===== src/rtl/vram_arbiter.sv =====
// Video RAM arbiter: display fetches have absolute priority over a host port.
// A fixed three-cycle pipeline returns display data; a host FSM issues one access at a time and flags starvation.
module vram_arbiter #(
    parameter int AW         = 12,
    parameter int DW         = 16,
    parameter int STARVE_MAX = 64
) (
    input  logic          clk_i,
    input  logic          rstn_i,
    input  logic          disp_req_i,
    input  logic [AW-1:0] disp_addr_i,
    output logic [DW-1:0] disp_data_o,
    output logic          disp_valid_o,
    input  logic          host_req_i,
    input  logic          host_we_i,
    input  logic [AW-1:0] host_addr_i,
    input  logic [DW-1:0] host_wdata_i,
    output logic          host_ack_o,
    output logic [DW-1:0] host_rdata_o,
    input  logic          clr_starved_i,
    output logic          host_starved_o,
    output logic          mem_en_o,
    output logic          mem_we_o,
    output logic [AW-1:0] mem_addr_o,
    output logic [DW-1:0] mem_wdata_o,
    input  logic [DW-1:0] mem_rdata_i
);

    localparam logic [7:0] SMAX = 8'(STARVE_MAX);

    typedef enum logic [2:0] {
        IDLE,
        PEND,
        ISSUED,
        RDWAIT,
        ACK
    } hstate_t;

    hstate_t    state;
    hstate_t    state_nx;
    logic       host_pend;
    logic       host_win;
    logic [1:0] tag1;
    logic [1:0] tag2;
    logic [7:0] cnt;
    logic [7:0] cnt_nx;

    // An IDLE request competes in the same cycle it arrives.
    assign host_pend  = host_req_i && (state == IDLE || state == PEND);
    assign host_win   = host_pend && !disp_req_i;
    assign host_ack_o = (state == ACK);

    always_comb begin
        state_nx = state;
        unique case (state)
            IDLE: begin
                if (host_req_i)
                    state_nx = host_win ? ISSUED : PEND;
            end
            PEND: begin
                if (!host_req_i)
                    state_nx = IDLE;
                else if (host_win)
                    state_nx = ISSUED;
            end
            ISSUED:  state_nx = mem_we_o ? ACK : RDWAIT;
            RDWAIT:  state_nx = ACK;
            ACK:     state_nx = IDLE;
            default: state_nx = IDLE;
        endcase
    end

    always_comb begin
        cnt_nx = 8'd0;
        if (host_pend && !host_win)
            cnt_nx = (cnt == 8'hFF) ? cnt : cnt + 8'd1;
    end

    always_ff @(posedge clk_i or negedge rstn_i) begin
        if (!rstn_i) begin
            state          <= IDLE;
            cnt            <= 8'd0;
            host_starved_o <= 1'b0;
        end else begin
            state <= state_nx;
            cnt   <= cnt_nx;
            if (host_pend && !host_win && cnt_nx == SMAX)
                host_starved_o <= 1'b1;
            else if (clr_starved_i)
                host_starved_o <= 1'b0;
        end
    end

    always_ff @(posedge clk_i or negedge rstn_i) begin
        if (!rstn_i) begin
            mem_en_o    <= 1'b0;
            mem_we_o    <= 1'b0;
            mem_addr_o  <= '0;
            mem_wdata_o <= '0;
        end else begin
            mem_en_o <= disp_req_i || host_win;
            mem_we_o <= host_win && host_we_i;
            if (disp_req_i) begin
                mem_addr_o <= disp_addr_i;
            end else if (host_win) begin
                mem_addr_o  <= host_addr_i;
                mem_wdata_o <= host_wdata_i;
            end
        end
    end

    // Read-owner tags {disp, host} follow each read to its data cycle.
    always_ff @(posedge clk_i or negedge rstn_i) begin
        if (!rstn_i) begin
            tag1         <= 2'b00;
            tag2         <= 2'b00;
            disp_valid_o <= 1'b0;
            disp_data_o  <= '0;
            host_rdata_o <= '0;
        end else begin
            tag1         <= {disp_req_i, host_win && !host_we_i};
            tag2         <= tag1;
            disp_valid_o <= tag2[1];
            if (tag2[1])
                disp_data_o <= mem_rdata_i;
            if (tag2[0])
                host_rdata_o <= mem_rdata_i;
        end
    end

endmodule


===== config.mk =====
export PLATFORM = asap7
export DESIGN_NAME = vram_arbiter
export DESIGN_NICKNAME = d
export VERILOG_FILES = /design/src/rtl/vram_arbiter.sv
export SDC_FILE = /design/constraint.sdc
export NUM_CORES = 1
export LEC_CHECK = 0
export ABC_AREA = 1
export BUFFER_PORTS_ARGS = -buffer_cell BUFx2_ASAP7_75t_R
export CAP_MARGIN = 20
export CORE_ASPECT_RATIO = 1.75
export CORE_MARGIN = 2
export CORE_UTILIZATION = 45
export CORNER = BC
export DETAILED_ROUTE_END_ITERATION = 10
export GPL_TIMING_DRIVEN = 0
export PLACE_DENSITY = 0.71
export SLEW_MARGIN = 10
export SYNTH_ARGS = -nofsm -noshare
export SYNTH_HDL_FRONTEND = slang
export SYNTH_SLANG_ARGS = --single-unit

===== constraint.sdc =====
# times in ps, capacitances in fF
create_clock -name clk_i -period 440 [get_ports clk_i]
set_input_delay 44 -clock clk_i [delete_from_list [all_inputs] [get_ports clk_i]]
set_output_delay 44 -clock clk_i [all_outputs]
set_load 5 [all_outputs]

==> results.py, run 1 <==
metrics = {
    "synth": {
        "syn_inst": 399,
        "syn-cell-area_sq_um": 56.2,
        "synth.yosys.warnings": 1,
        "synth-seq-cells": 79,
        "avgSynthCellArea_sq_um": 0.141,
        "synth.distinct_cells": 23,
        "synth-seq-area-share_pct": 53.3,
    },
    "cts": {
        "cts.sinks": 79,
        "cts_setup_buffers": 0,
        "clk_latency_ps": 48,
        "cts_tree": "done",
        "cts-root-buf": "BUFx4",
        "cts_made_buffers": 9,
        "path_clk_slew_ps": 18,
        "clockBufferDepth": 2,
        "cts-htree-levels": 3,
    },
    "timing": {
        "fin_ws_ps": 221,
        "slew-limit-headroom_pct": 83.8,
        "tightest_slew_ps": 51.9,
        "rsz0062_at_grt": "no",
        "timing.final.crit_period_ps": 219,
        "finClkSkew_ps": 3.59,
        "setup_tns_ps": 0,
        "final_hold_viol_count": 0,
        "hold_slack_ps": 2.66,
        "finalSetupViolCount": 0,
        "fin_crit_sh_pct": 49.8,
        "fmax_mhz": 4560,
        "maxSlewViolCount": 0,
    },
    "placement": {
        "place_congestion": 0.547,
        "placed_cells": 713,
        "dpl_cell_area_sq_um": 72.6,
        "post-place-ws_ps": 224,
        "hpwlAfterDp_um": 1050,
        "port_buffers": 126,
    },
    "routing": {
        "firstDrtPassIters": 4,
        "wl_um": 1260,
        "post-route-drc-count": 0,
        "post_drt_wl_per_cell_um": 1.73,
        "via_per_inst": 5.54,
        "via_count": 4044,
        "drt_iter0_markers": 80,
        "ant_nets": 0,
    },
    "floorplanning": {
        "die_h_um": 18.8,
        "die_w_um": 12.4,
        "io_pins": 127,
        "core_area_sq_um": 122,
        "fp-row-count": 54,
        "die_area_sq_um": 234,
        "start_util_pct": 46.0,
    },
    "global_routing": {
        "grt_max_degree": 40,
        "grt_overflow": 0,
        "grt_pass1_wl_um": 2010,
        "grt_pass1_vias": 4025,
        "grt_usage_pct": 6.69,
    },
    "cells_and_area": {
        "nets": 679,
        "drive_gt1_share_pct": 34.4,
        "final_util_pct": 60.9,
        "fin_area_sq_um": 74.3,
        "num_antenna_cells": 0,
        "area.growth.synth_to_final_pct": 32.2,
        "layout.cells.non_filler": 730,
    },
    "job": {
        "cap_violations": 0,
    },
    "worst_setup_path": {
        "crit_arrival_ps": 254,
        "required_ps": 475,
        "cp-end-kind": "flip-flop",
        "path_class": "reg2reg",
        "crit_path_start_kind": "flip-flop",
        "crit_fanout": 8,
    },
    "pwr": {
        "ir_drop_mv": 2.89,
        "p_per_area_nw_per_um2": 13700,
        "leakage_nw": 33.0,
        "power.total_mw": 1.02,
    },
    "run_status": {
        "status": "finished clean",
    },
    "hold_path": {
        "hp-class": "in2reg",
    },
}
==> cells in the mapped netlist, drive strengths merged <==
master      n  area (sq um)
AND3       19          1.66
NOR3        2         0.321
AOI211      2         0.350
INV        87          3.88
AND2       14          1.22
OA211       1         0.117
AOI21       7         0.816
DFFASRHQN  79          29.9
OAI21       9          1.05
AND4        2         0.219
NOR2       49          4.81
TIEHI       1        0.0437
NAND2      31          3.00
BUF        16          1.17
AO21       58          5.07
OA21       18          1.84
XOR2        2         0.321
NAND3       2         0.321
==> kinds of logic (layout without fill, tap and decap cells) <==
logic type	count (synthesis)	in the layout	share of synthesized area [%]
other	1	79	0.0779
AO/OA/AOI/OAI	95	95	16.5
AND/OR/NAND/NOR	119	119	20.6
XOR/XNOR	2	2	0.571
flip-flops	79	79	53.3
buffers and inverters	103	248	8.98
==> worst max-delay path, cell delays in order, from the launching register on <==
cell,delay [ps]
DFFASRHQNx1,54
NOR2x2,23
NAND2x2,25
NOR2x2,26
NOR2x1,18
NAND2x1,12
NOR2x2,9
NAND2x1,8
OAI21x1,10
NOR2x1,13
NOR2x2,7
==> layer usage <==
metal,vias up,global-route usage (%),wire [um]
M1,1578,-,-
M2,2174,12.2,421
M3,233,14.0,625
M4,59,3.95,155
M5,0,2.56,58
M6,0,0,0
M7,-,0,0
==> flip-flops by register name, indices dropped and copies added (netlist names) <==
name and cells:
mem_addr_o 12, state 3, host_rdata_o 16, cnt 8, tag2 2, tag1 2, mem_en_o 1, host_starved_o 1
mem_we_o 1, mem_wdata_o 16, disp_data_o 16, disp_valid_o 1
==> repair_timing <==
action                    in CTS  in global routing
hold buffers                   1                  0
gates resized for setup        0                  0
hold endpoints to repair       4                  0
==> area by class of cell <==
| cell class | instances | area, sq um |
|---|---|---|
| flip-flops and latches | 79 | 29.9 |
| inverters | 87 | 3.88 |
| tie cells | 79 | 3.46 |
| well taps | 108 | 3.15 |
| plain buffers | 16 | 1.17 |
| fillers | 697 | 47.8 |
| clock buffers | 12 | 1.30 |
| repair buffers | 129 | 9.90 |
| clock inverters | 4 | 0.350 |
| multi-input cells | 216 | 21.1 |
==> where the power goes <==
part / switching, mW / leakage, nW / internal, mW
logic: 0.272 / 22.6 / 0.184
registers: 0.0491 / 9.07 / 0.345
clock network: 0.0954 / 1.26 / 0.0754
==> layout by cell type (no fill, tap or decap), drive strengths merged <==
master | Yosys | layout
DFFASRHQN | 79 | 79
NOR2 | 49 | 49
OAI21 | 9 | 9
AND2 | 14 | 14
OA21 | 18 | 18
NOR3 | 2 | 2
OA211 | 1 | 1
AND4 | 2 | 2
XOR2 | 2 | 2
AND3 | 19 | 19
TIEHI | 1 | 79
AOI21 | 7 | 7
AO21 | 58 | 58
BUF | 16 | 157
INV | 87 | 91
AOI211 | 2 | 2
NAND3 | 2 | 2
NAND2 | 31 | 31
==> worst paths after layout <==
kind | from | endpoint | slack, ps | cells past startpoint
worst max-delay path | cnt[0] | host_starved_o | 221 | 10
max in group asynchronous | rstn_i | mem_addr_o[2] | 350 | 4
worst max register to register | cnt[0] | host_starved_o | 221 | 10
worst min register to register | tag1[1] | tag2[1] | 30 | 1
worst min-delay path | disp_req_i | tag1[1] | 3 | 1
min in group asynchronous | rstn_i | host_rdata_o[0] | 11 | 2
Note: power is estimated with default switching activity, not from simulation.
==> run 2: changes to the inputs <==
PLACE_DENSITY = 0.74   (was 0.71)
clock period = 180 ps   (was 440 ps; I/O delays follow)
==> results.py, run 2 (synthesis gave the netlist of run 1 again) <==
metrics = {
    "global_routing": {
        "grt_overflow": 0,
        "grt_usage_pct": 7.07,
        "grt_max_degree": 30,
        "grt_pass1_vias": 4436,
        "grt_pass1_wl_um": 2150,
    },
    "placement": {
        "port_buffers": 126,
        "place_congestion": 0.530,
        "placed_cells": 713,
        "dpl_cell_area_sq_um": 72.5,
        "hpwlAfterDp_um": 1060,
    },
    "pwr": {
        "ir_drop_mv": 8.31,
        "p_per_area_nw_per_um2": 31800,
        "power.total_mw": 2.58,
        "leakage_nw": 38.5,
    },
    "run_status": {
        "status": "finished, violations left",
        "violations": "negative setup slack",
    },
    "floorplanning": {
        "die_h_um": 18.8,
        "die_area_sq_um": 234,
        "die_w_um": 12.4,
        "core_area_sq_um": 122,
        "start_util_pct": 46.0,
        "io_pins": 127,
        "fp-row-count": 54,
    },
    "hold_path": {
        "hold_path_end": "tag1[1]",
        "worstHoldPathCells": 3,
        "hp-class": "in2reg",
        "hp-start": "disp_req_i",
    },
    "timing": {
        "fin_ws_ps": -22.5,
        "rsz0062_at_grt": "yes",
        "final_hold_viol_count": 0,
        "finalSetupViolCount": 1,
        "timing.final.crit_period_ps": 203,
        "finClkSkew_ps": 4.20,
        "tightest_slew_ps": 109,
        "fin_crit_sh_pct": 113,
        "slew-limit-headroom_pct": 65.8,
        "setup_tns_ps": -22.5,
        "maxSlewViolCount": 0,
        "fmax_mhz": 4940,
    },
    "cts": {
        "cts.sinks": 79,
        "clk_latency_ps": 48,
        "cts-root-buf": "BUFx4",
        "clockBufferDepth": 2,
        "cts-htree-levels": 3,
        "cts_made_buffers": 9,
        "cts_tree": "done",
        "path_clk_slew_ps": 21,
    },
    "cells_and_area": {
        "drive_gt1_share_pct": 42.6,
        "layout.cells.non_filler": 817,
        "nets": 766,
        "final_cell_mix": "210 x BUFx2, 83 x INVx1, 79 x DFFASRHQNx1, 79 x TIEHIx1, 58 x AO21x1",
        "top_regs": "disp_data_o (16), host_rdata_o (16), mem_wdata_o (16)",
        "num_antenna_cells": 0,
        "fin_area_sq_um": 81.2,
        "final_util_pct": 66.6,
        "final_common_cell": "BUFx2",
        "area.growth.synth_to_final_pct": 44.7,
    },
    "routing": {
        "via_count": 4407,
        "drt_iter0_markers": 96,
        "via_per_inst": 5.39,
        "wl_um": 1350,
        "post_drt_wl_per_cell_um": 1.65,
        "ant_nets": 0,
        "post-route-drc-count": 0,
        "firstDrtPassIters": 4,
    },
    "worst_setup_path": {
        "crit_arrival_ps": 236,
        "reg2reg_to": "host_starved_o",
        "crit_fanout": 8,
        "cp-end-kind": "flip-flop",
        "path_class": "reg2reg",
        "reg2reg_setup_slack_ps": -23,
        "required_ps": 214,
        "crit_path_start_kind": "flip-flop",
        "reg2reg_from": "cnt[4]",
        "rr_worst_depth": 10,
    },
    "job": {
        "cap_violations": 0,
    },
}
-- run 2: worst max path at each step --
stage                        start        endpoint  slack (ps)  cells past startpoint
after detailed placement  state[2]  host_starved_o         -34                     11
after global placement    state[2]  host_starved_o         -32                     11
final                       cnt[4]  host_starved_o         -23                     10
after CTS                   cnt[0]  host_starved_o         -21                     10
after global routing        cnt[5]  host_starved_o         -29                     10
after floorplan             cnt[0]  host_starved_o         -20                     10
-- run 2: area by class of cell --
type,instances,area (sq um)
tie,79,3.46
multi-input combinational,216,21.1
timing repair buffer,217,16.6
tap,108,3.15
fill,650,40.8
inverter,87,3.89
clock inverter,5,0.671
buffer,15,1.18
sequential,79,29.9
clock buffer,11,1.22
-- run 2: metal layers --
metal	wire (um)	global-route usage, %	vias to the layer above
M5	52	2.35	0
M2	447	13.2	2346
M4	160	3.78	49
M6	0	0	0
M1	-	-	1752
M3	686	15.1	260
M7	0	0	-
-- run 2: worst max-delay path, cell delays in order, from the launching register on --
cell and delay, ps:
DFFASRHQNx1 48, NOR2x1 17, NAND2x1 21, NOR2x2 24
OAI21x1 17, NAND2x1 13, NOR2x2 8, NAND2x1 8
OAI21x1 10, NOR2x1 12, NOR2x2 7
-- run 2: timing repair --
| action | CTS | global route |
|---|---|---|
| hold endpoints to repair | 97 | 1 |
| setup buffers | 17 | 1 |
| hold buffers | 70 | 1 |
| setup endpoints to repair | 11 | 19 |
| gates resized for setup | 3 | 3 |
| pin swaps | 7 | 5 |
-- run 2: report_power, final --
| group | total [mW] | switching [mW] | leakage [nW] | internal (mW) |
|---|---|---|---|---|
| sequential | 0.964 | 0.121 | 9.07 | 0.843 |
| combinational | 1.19 | 0.684 | 28.1 | 0.505 |
| clock | 0.430 | 0.247 | 1.31 | 0.184 |
-- run 2: through the flow --
step           hold slack (ps)  setup WS, ps
4_1_cts                  0.868         -20.5
6_report                  1.15         -22.5
5_1_grt                 0.0940         -29.2
2_1_floorplan             1.10         -19.9
3_3_place_gp              27.8         -31.7
3_5_place_dp              27.8         -34.4
